===== src/rtl/path_stack_reader_if.sv =====
`default_nettype none
// ============================================================================
// Module      : path_stack_reader_if
// Description : Bundle between the maze-solver controller (master) and the
//               location stack / path replayer (slave).
//               master drives push/pop/locIn/done/pathReady.
//               slave drives the stack status, the path stream and the
//               sticky error flags.
// Revision    : 1.0 - initial release
// ============================================================================
interface path_stack_reader_if #(
    parameter int LOC_W = 8
);
    // stack side
    logic             push;
    logic             pop;
    logic [LOC_W-1:0] locIn;
    logic [LOC_W-1:0] topLoc;
    logic             empStck;
    logic             full;
    // replay side
    logic             done;
    logic [LOC_W-1:0] pathLoc;
    logic             pathValid;
    logic             pathReady;
    logic             pathLast;
    logic             replayDone;
    // sticky error flags
    logic             errOvf;
    logic             errUnf;
    logic             errProto;

    modport master (
        output push, pop, locIn, done, pathReady,
        input  topLoc, empStck, full, pathLoc, pathValid, pathLast,
               replayDone, errOvf, errUnf, errProto
    );

    modport slave (
        input  push, pop, locIn, done, pathReady,
        output topLoc, empStck, full, pathLoc, pathValid, pathLast,
               replayDone, errOvf, errUnf, errProto
    );
endinterface
`default_nettype wire


===== src/rtl/path_stack_reader.sv =====
`default_nettype none
// ============================================================================
// Module      : path_stack_reader
// Description : Location stack fed by the maze-solver controller. Stores
//               pushed cell locations, drops them on pop, and on `done`
//               replays the stored path bottom-to-top over a valid/ready
//               stream, then clears itself.
// Ports       : clk  - rising-edge clock
//               rst  - asynchronous active-low reset
//               bus  - path_stack_reader_if.slave (push/pop/locIn/topLoc/
//                      empStck/full, done/pathLoc/pathValid/pathReady/
//                      pathLast/replayDone, errOvf/errUnf/errProto)
// Revision    : 1.0 - initial release
// ============================================================================
module path_stack_reader #(
    parameter int LOC_W = 8,
    parameter int DEPTH = 256,
    parameter int PTR_W = 9
) (
    input  logic                     clk,
    input  logic                     rst,
    path_stack_reader_if.slave       bus
);

    localparam int ADDR_W = $clog2(DEPTH);

    localparam logic [1:0] S_IDLE   = 2'd0;
    localparam logic [1:0] S_REPLAY = 2'd1;
    localparam logic [1:0] S_FINISH = 2'd2;

    localparam logic [PTR_W-1:0]  c_SP_ZERO  = '0;
    localparam logic [PTR_W-1:0]  c_SP_ONE   = PTR_W'(1);
    localparam logic [PTR_W-1:0]  c_SP_DEPTH = PTR_W'(DEPTH);
    localparam logic [ADDR_W-1:0] c_ADDR_ONE = ADDR_W'(1);

    logic [1:0]        r_state;
    logic [1:0]        w_state_next;
    logic [PTR_W-1:0]  r_sp;
    logic [PTR_W-1:0]  r_idx;
    logic [LOC_W-1:0]  r_path_loc;
    logic              r_path_valid;
    logic              r_path_last;
    logic              r_err_ovf;
    logic              r_err_unf;
    logic              r_err_proto;
    logic [LOC_W-1:0]  r_mem [DEPTH];

    logic              w_empty;
    logic              w_full;
    logic [ADDR_W-1:0] w_top_addr;
    logic [LOC_W-1:0]  w_top_loc;
    logic              w_idle_op;
    logic              w_hs;
    logic [PTR_W-1:0]  w_idx_next;
    logic              w_wr_en;
    logic [ADDR_W-1:0] w_wr_addr;
    logic              w_replay_done;

    assign w_empty    = (r_sp == c_SP_ZERO);
    assign w_full     = (r_sp == c_SP_DEPTH);
    // When sp == DEPTH the low bits wrap to 0, so sp-1 still lands on DEPTH-1.
    assign w_top_addr = r_sp[ADDR_W-1:0] - c_ADDR_ONE;
    assign w_top_loc  = w_empty ? '0 : r_mem[w_top_addr];
    // Stack operations only act in IDLE and only when done is not pending.
    assign w_idle_op  = (r_state == S_IDLE) && !bus.done;
    assign w_hs       = r_path_valid && bus.pathReady;
    assign w_idx_next = r_idx + c_SP_ONE;

    // Write port: push+pop on a non-empty stack overwrites the top entry,
    // otherwise a push (or push+pop on empty) appends at sp.
    always_comb begin
        w_wr_en   = 1'b0;
        w_wr_addr = r_sp[ADDR_W-1:0];
        if (w_idle_op && bus.push) begin
            if (bus.pop && !w_empty) begin
                w_wr_en   = 1'b1;
                w_wr_addr = w_top_addr;
            end else if (!w_full) begin
                w_wr_en   = 1'b1;
            end
        end
    end

    // Storage is deliberately not reset.
    always_ff @(posedge clk) begin
        if (w_wr_en) begin
            r_mem[w_wr_addr] <= bus.locIn;
        end
    end

    // ---------------- FSM: state register ----------------
    always_ff @(posedge clk or negedge rst) begin
        if (!rst) begin
            r_state <= S_IDLE;
        end else begin
            r_state <= w_state_next;
        end
    end

    // ---------------- FSM: next-state logic ----------------
    always_comb begin
        w_state_next = r_state;
        case (r_state)
            S_IDLE: begin
                if (bus.done) begin
                    w_state_next = w_empty ? S_FINISH : S_REPLAY;
                end
            end
            S_REPLAY: begin
                if (w_hs && r_path_last) begin
                    w_state_next = S_FINISH;
                end
            end
            S_FINISH: begin
                w_state_next = S_IDLE;
            end
            default: begin
                w_state_next = S_IDLE;
            end
        endcase
    end

    // ---------------- FSM: output logic ----------------
    always_comb begin
        w_replay_done = (r_state == S_FINISH);
    end

    // ---------------- Datapath: pointer, replay stream, error flags --------
    always_ff @(posedge clk or negedge rst) begin
        if (!rst) begin
            r_sp         <= c_SP_ZERO;
            r_idx        <= c_SP_ZERO;
            r_path_loc   <= '0;
            r_path_valid <= 1'b0;
            r_path_last  <= 1'b0;
            r_err_ovf    <= 1'b0;
            r_err_unf    <= 1'b0;
            r_err_proto  <= 1'b0;
        end else begin
            case (r_state)
                S_IDLE: begin
                    if (bus.done) begin
                        // done wins over any stack operation in the same cycle
                        if (bus.push || bus.pop) begin
                            r_err_proto <= 1'b1;
                        end
                        if (!w_empty) begin
                            r_idx        <= c_SP_ZERO;
                            r_path_loc   <= r_mem[{ADDR_W{1'b0}}];
                            r_path_valid <= 1'b1;
                            r_path_last  <= (r_sp == c_SP_ONE);
                        end
                    end else if (bus.push && bus.pop) begin
                        // replace-top keeps depth; on empty it is a plain push
                        if (w_empty) begin
                            r_sp <= r_sp + c_SP_ONE;
                        end
                    end else if (bus.push) begin
                        if (!w_full) begin
                            r_sp <= r_sp + c_SP_ONE;
                        end else begin
                            r_err_ovf <= 1'b1;
                        end
                    end else if (bus.pop) begin
                        if (!w_empty) begin
                            r_sp <= r_sp - c_SP_ONE;
                        end else begin
                            r_err_unf <= 1'b1;
                        end
                    end
                end
                S_REPLAY: begin
                    if (bus.push || bus.pop) begin
                        r_err_proto <= 1'b1;
                    end
                    if (w_hs) begin
                        if (r_path_last) begin
                            r_path_valid <= 1'b0;
                            r_path_last  <= 1'b0;
                        end else begin
                            r_idx       <= w_idx_next;
                            r_path_loc  <= r_mem[w_idx_next[ADDR_W-1:0]];
                            r_path_last <= ((w_idx_next + c_SP_ONE) == r_sp);
                        end
                    end
                end
                S_FINISH: begin
                    r_sp <= c_SP_ZERO;
                end
                default: begin
                    r_sp <= c_SP_ZERO;
                end
            endcase
        end
    end

    assign bus.topLoc     = w_top_loc;
    assign bus.empStck    = w_empty;
    assign bus.full       = w_full;
    assign bus.pathLoc    = r_path_loc;
    assign bus.pathValid  = r_path_valid;
    assign bus.pathLast   = r_path_last;
    assign bus.replayDone = w_replay_done;
    assign bus.errOvf     = r_err_ovf;
    assign bus.errUnf     = r_err_unf;
    assign bus.errProto   = r_err_proto;

endmodule
`default_nettype wire

===== src/flat_wrapper.sv =====
// flat-port wrapper written by rule: the top's interface ports become plain ports
module path_stack_reader_flat 
#(
    parameter int LOC_W = 8,
    parameter int DEPTH = 256,
    parameter int PTR_W = 9
)
  (clk, rst, bus_push, bus_pop, bus_locIn, bus_done, bus_pathReady, bus_topLoc, bus_empStck, bus_full, bus_pathLoc, bus_pathValid, bus_pathLast, bus_replayDone, bus_errOvf, bus_errUnf, bus_errProto);
  path_stack_reader_if #(.LOC_W(LOC_W)) bus_i ();
  input  logic clk;
  input  logic rst;
  input wire logic [$bits(bus_i.push)-1:0] bus_push;
  input wire logic [$bits(bus_i.pop)-1:0] bus_pop;
  input wire logic [$bits(bus_i.locIn)-1:0] bus_locIn;
  input wire logic [$bits(bus_i.done)-1:0] bus_done;
  input wire logic [$bits(bus_i.pathReady)-1:0] bus_pathReady;
  output wire logic [$bits(bus_i.topLoc)-1:0] bus_topLoc;
  output wire logic [$bits(bus_i.empStck)-1:0] bus_empStck;
  output wire logic [$bits(bus_i.full)-1:0] bus_full;
  output wire logic [$bits(bus_i.pathLoc)-1:0] bus_pathLoc;
  output wire logic [$bits(bus_i.pathValid)-1:0] bus_pathValid;
  output wire logic [$bits(bus_i.pathLast)-1:0] bus_pathLast;
  output wire logic [$bits(bus_i.replayDone)-1:0] bus_replayDone;
  output wire logic [$bits(bus_i.errOvf)-1:0] bus_errOvf;
  output wire logic [$bits(bus_i.errUnf)-1:0] bus_errUnf;
  output wire logic [$bits(bus_i.errProto)-1:0] bus_errProto;
  assign bus_i.push = bus_push;
  assign bus_i.pop = bus_pop;
  assign bus_i.locIn = bus_locIn;
  assign bus_i.done = bus_done;
  assign bus_i.pathReady = bus_pathReady;
  assign bus_topLoc = bus_i.topLoc;
  assign bus_empStck = bus_i.empStck;
  assign bus_full = bus_i.full;
  assign bus_pathLoc = bus_i.pathLoc;
  assign bus_pathValid = bus_i.pathValid;
  assign bus_pathLast = bus_i.pathLast;
  assign bus_replayDone = bus_i.replayDone;
  assign bus_errOvf = bus_i.errOvf;
  assign bus_errUnf = bus_i.errUnf;
  assign bus_errProto = bus_i.errProto;
  path_stack_reader #(.LOC_W(LOC_W), .DEPTH(DEPTH), .PTR_W(PTR_W)) u_core (.clk(clk), .rst(rst), .bus(bus_i));
endmodule

===== config.mk =====
export PLATFORM = ihp-sg13g2
export DESIGN_NAME = path_stack_reader_flat
export DESIGN_NICKNAME = d
export VERILOG_FILES = /design/src/rtl/path_stack_reader_if.sv /design/src/rtl/path_stack_reader.sv /design/src/flat_wrapper.sv
export SDC_FILE = /design/constraint.sdc
export NUM_CORES = 2
export LEC_CHECK = 0
export BUFFER_PORTS_ARGS = -buffer_cell sg13g2_buf_2
export CAP_MARGIN = 30
export CORE_MARGIN = 22
export CORE_UTILIZATION = 50
export CTS_BUF_LIST = sg13g2_buf_2
export CTS_CLUSTER_SIZE = 7
export DETAILED_ROUTE_END_ITERATION = 8
export GPL_TIMING_DRIVEN = 1
export PLACE_DENSITY = 0.7
export SLEW_MARGIN = 20
export SYNTH_ARGS = -nofsm -noshare
export SYNTH_HDL_FRONTEND = slang
export SYNTH_SLANG_ARGS = --single-unit

===== constraint.sdc =====
create_clock -name clk -period 2.1 [get_ports clk]
set_clock_uncertainty 0.2 [all_clocks]
set_input_delay 0.315 -clock clk [delete_from_list [all_inputs] [get_ports clk]]
set_output_delay 0.315 -clock clk [all_outputs]
set_load 0.005 [all_outputs]

==> results.cfg <==
[die]
die_x_um = 699
top_level_ports = 38
dieArea_um2 = 488000
taps = 0
start_util_pct = 50.1
fp.coreArea_um2 = 428000
rows = 173
die_h_um = 699

[setup_path]
startpoint_type = register
crit_start = u_core.r_sp[2]$_DFFE_PN0P_
critPathKind = register to output port
cp_max_fo = 8
cp-end-kind = output port
crit_path_frequent_cell = buf_8
cp_top_family = compound AO/OA/AOI/OAI gates
rr_startpoint = u_core.r_sp[0]$_DFFE_PN0P_
cp.required_ns = 1.58
crit_path_top_delay_cell = a221oi_1
worstPathArrival_ns = 3.82
critPathBufInv = 7
path_cells = buf_2 -> nor4_2 -> nand2_2 -> nand2_2 -> buf_8 -> buf_8 -> buf_1 -> a21oi_1 -> a221oi_1 -> buf_2 -> a21oi_2 -> a221oi_1 -> buf_4 -> a21o_2 -> buf_8
max_stage_delay_ns = 0.50

[drt]
route.metal3.wl_um = 294000
via_per_inst = 6.96
wl_um = 666000
wl_metal4_um = 66300
vias = 97049
drcViolationCount = 0
wl_metal2_um = 295000
wl_per_cell_um = 47.7
antenna_left = 0
top_layer = Metal5
dr.pass1.iters = 6
drtIter0Drc = 9311

[grt]
grt_pass1_wl_um = 904000
grt-ovfl-total = 0
grt_max_degree = 17
grt_pass1_vias = 95686
antenna_found_initial = 8
grt_usage_pct = 16.8

[yosys]
ys_seq_elements = 2081
synth_compound_gate_area_share_pct = 5.06
synth.most_common_cell = mux2_1
post-synth-top-area-fraction_pct = 47.6
synth_top_cell_by_area = dfrbpq_1
ys_seq_area_share_pct = 47.6
synthSimpleGateAreaFrac_pct = 5.12
synth-xor-area-share_pct = 0.230
synth_top_cells_by_count = mux2_1 (2423), dfrbpq_1 (2081), mux4_1 (845), buf_1 (398), nand2_1 (377)
ys_types = 38
ys.flop_type = dfrbpq_1
postSynthCellCount = 8939
synth_mux_area_share_pct = 35.5
synth.area.top_cells = dfrbpq_1 (48%), mux2_1 (21%), mux4_1 (15%)
ys_warn_count = 1
syn_avg_cell_area_um2 = 24.0
netlist_area_um2 = 214000
synth_comb_area_leader = multiplexers

[sta]
timing.slew.headroom_pct = 75.9
tightest_slew_ns = 0.603
final.period_utilization_pct = 206
fin_ws_ns = -2.23
rsz0062_at_grt = yes
setup_violations = 2080
drv_fanout = 1
final-max-slew-violation-count = 0
hold_viol = 0
tns_ns = -1072.96
finalWorstPathRequiredPeriod_ns = 4.33
max_freq_ghz = 0.231

[clock_tree]
clk_pin_slew_ns = 0.05
cts.sinks = 2081
h-tree-depth = 7
cts_tree = built
clk_latency_ns = 1.06
cts_made_buffers = 647
cts_root_buf = buf_2
cts_buffer_depth = 4

[status]
status = complete, but fails checks
violations = fanout limit, setup timing

[power]
cellPowerDensity_nw_per_um2 = 295
ir_worst_vdd_uv = 7240
leakage_uw = 12.1

[placement]
io_buffers = 37
place_area_um2 = 252000
routabilityCongestion = 0.613
dp_hpwl_um = 519000

[flow_run]
max_cap_viol_count = 0

[final_layout]
drive_gt1_share_pct = 17.5
layout.nets = 13716
area_growth_pct = 22.8
postLayoutCellArea_um2 = 263000
nFillCells = 20385

[min_path]
hp-class = register to register
min_from = u_core.bus.errUnf$_DFFE_PN0P_
power by group:
group	switching, uW	internal, uW	total [uW]
registers	22.4	53300	53300
logic	3780	2830	6610
clock network	11100	6510	17600
total	14900	62600	77500
per-layer routing:
layer / GRT usage [%] / vias up
Metal1: - / 43558
Metal2: 37.3 / 46907
Metal3: 27.2 / 6020
Metal4: 3.00 / 564
Metal5: 0.709 / -
logic make-up after synthesis:
logic type,after synthesis
compound gates,1007
xor+xnor,34
buf+inv,1286
flops,2081
mux,3268
other cells,1
simple gates,1262
flip-flops by register name, indices dropped and copies added, names as in the netlist:
register / flops
u_core.bus.pathLast: 1
u_core.bus.pathValid: 1
u_core.bus.pathLoc: 8
u_core.r_sp: 9
u_core.bus.errUnf: 1
u_core.r_mem: 2048
u_core.bus.errOvf: 1
u_core.bus.errProto: 1
u_core.r_idx: 9
u_core.r_state: 2
layout by cell type (no fill, tap or decap), types with 7 or more instances in the layout:
master / n
a21o_1: 41
a21oi_1: 225
a21oi_2: 11
a221oi_1: 207
a22oi_1: 229
and2_1: 86
and3_1: 7
and4_1: 7
buf_1: 1676
buf_16: 59
buf_2: 1190
buf_4: 286
buf_8: 636
dfrbpq_1: 2075
dlygate4sd3_1: 32
inv_1: 321
inv_2: 39
mux2_1: 2413
mux2_2: 10
mux4_1: 845
nand2_1: 353
nand2_2: 59
nand2b_1: 72
nand3_1: 130
nand3b_1: 14
nand4_1: 51
nor2_1: 173
nor2_2: 101
nor2b_1: 43
nor3_1: 48
nor3_2: 11
nor4_1: 23
o21ai_1: 289
or2_1: 31
or3_1: 18
or4_1: 11
tiehi: 2048
xnor2_1: 32
metrics by stage:
| stage | instances | setup slack (ns) | hold slack [ns] | util, % | total power (uW) |
|---|---|---|---|---|---|
| 6_report | 13942 | -2.23 | 0.0906 | 61.5 | 77500 |
| 3_3_place_gp | 12938 | -1.23 | 0.0745 | 59.0 | 60100 |
| 5_1_grt | 13939 | -2.43 | 0.0174 | 61.5 | 78900 |
| 2_1_floorplan | 10986 | -0.00764 | 0.0699 | - | 57200 |
| 3_5_place_dp | 12941 | -1.27 | 0.0820 | 59.0 | 60100 |
| 4_1_cts | 13919 | -2.14 | 0.00526 | 61.3 | 76500 |
layout make-up:
class	instances	area (um2)	area share [%]
Clock inverter	229	1310	0.499
Tie cell	2048	14900	5.65
Timing Repair Buffer	3222	39400	15.0
Sequential cell	2081	102000	38.7
Clock buffer	657	5960	2.27
Multi-Input combinational cell	5571	99000	37.6
Antenna cell	3	16.3	0.00621
Inverter	131	717	0.272
timing repair:
action / in CTS / in global routing
endpoints found under the setup margin: 2083 / 2092
hold buffers: 29 / 3
setup buffers: 66 / 22
gates resized for setup: 267 / 103
hold endpoints to repair: 2071 / 34
pin swaps: 101 / 67
path summary, 6_finish.rpt:
check / end / slack (ns) / cells past startpoint
max: bus_topLoc[4] / -2.23 / 15
min reg2reg: u_core.bus.errUnf$_DFFE_PN0P_ / 0.09 / 1
min in group asynchronous: u_core.bus.pathLoc[6]$_DFFE_PN0P_ / 0.35 / 3
max reg2reg: u_core.r_mem[136][4]$_DFFE_PP_ / -0.64 / 19
min: u_core.bus.errUnf$_DFFE_PN0P_ / 0.09 / 1
max in group asynchronous: u_core.r_sp[4]$_DFFE_PN0P_ / 1.05 / 4
(Power assumes the default switching activity.)
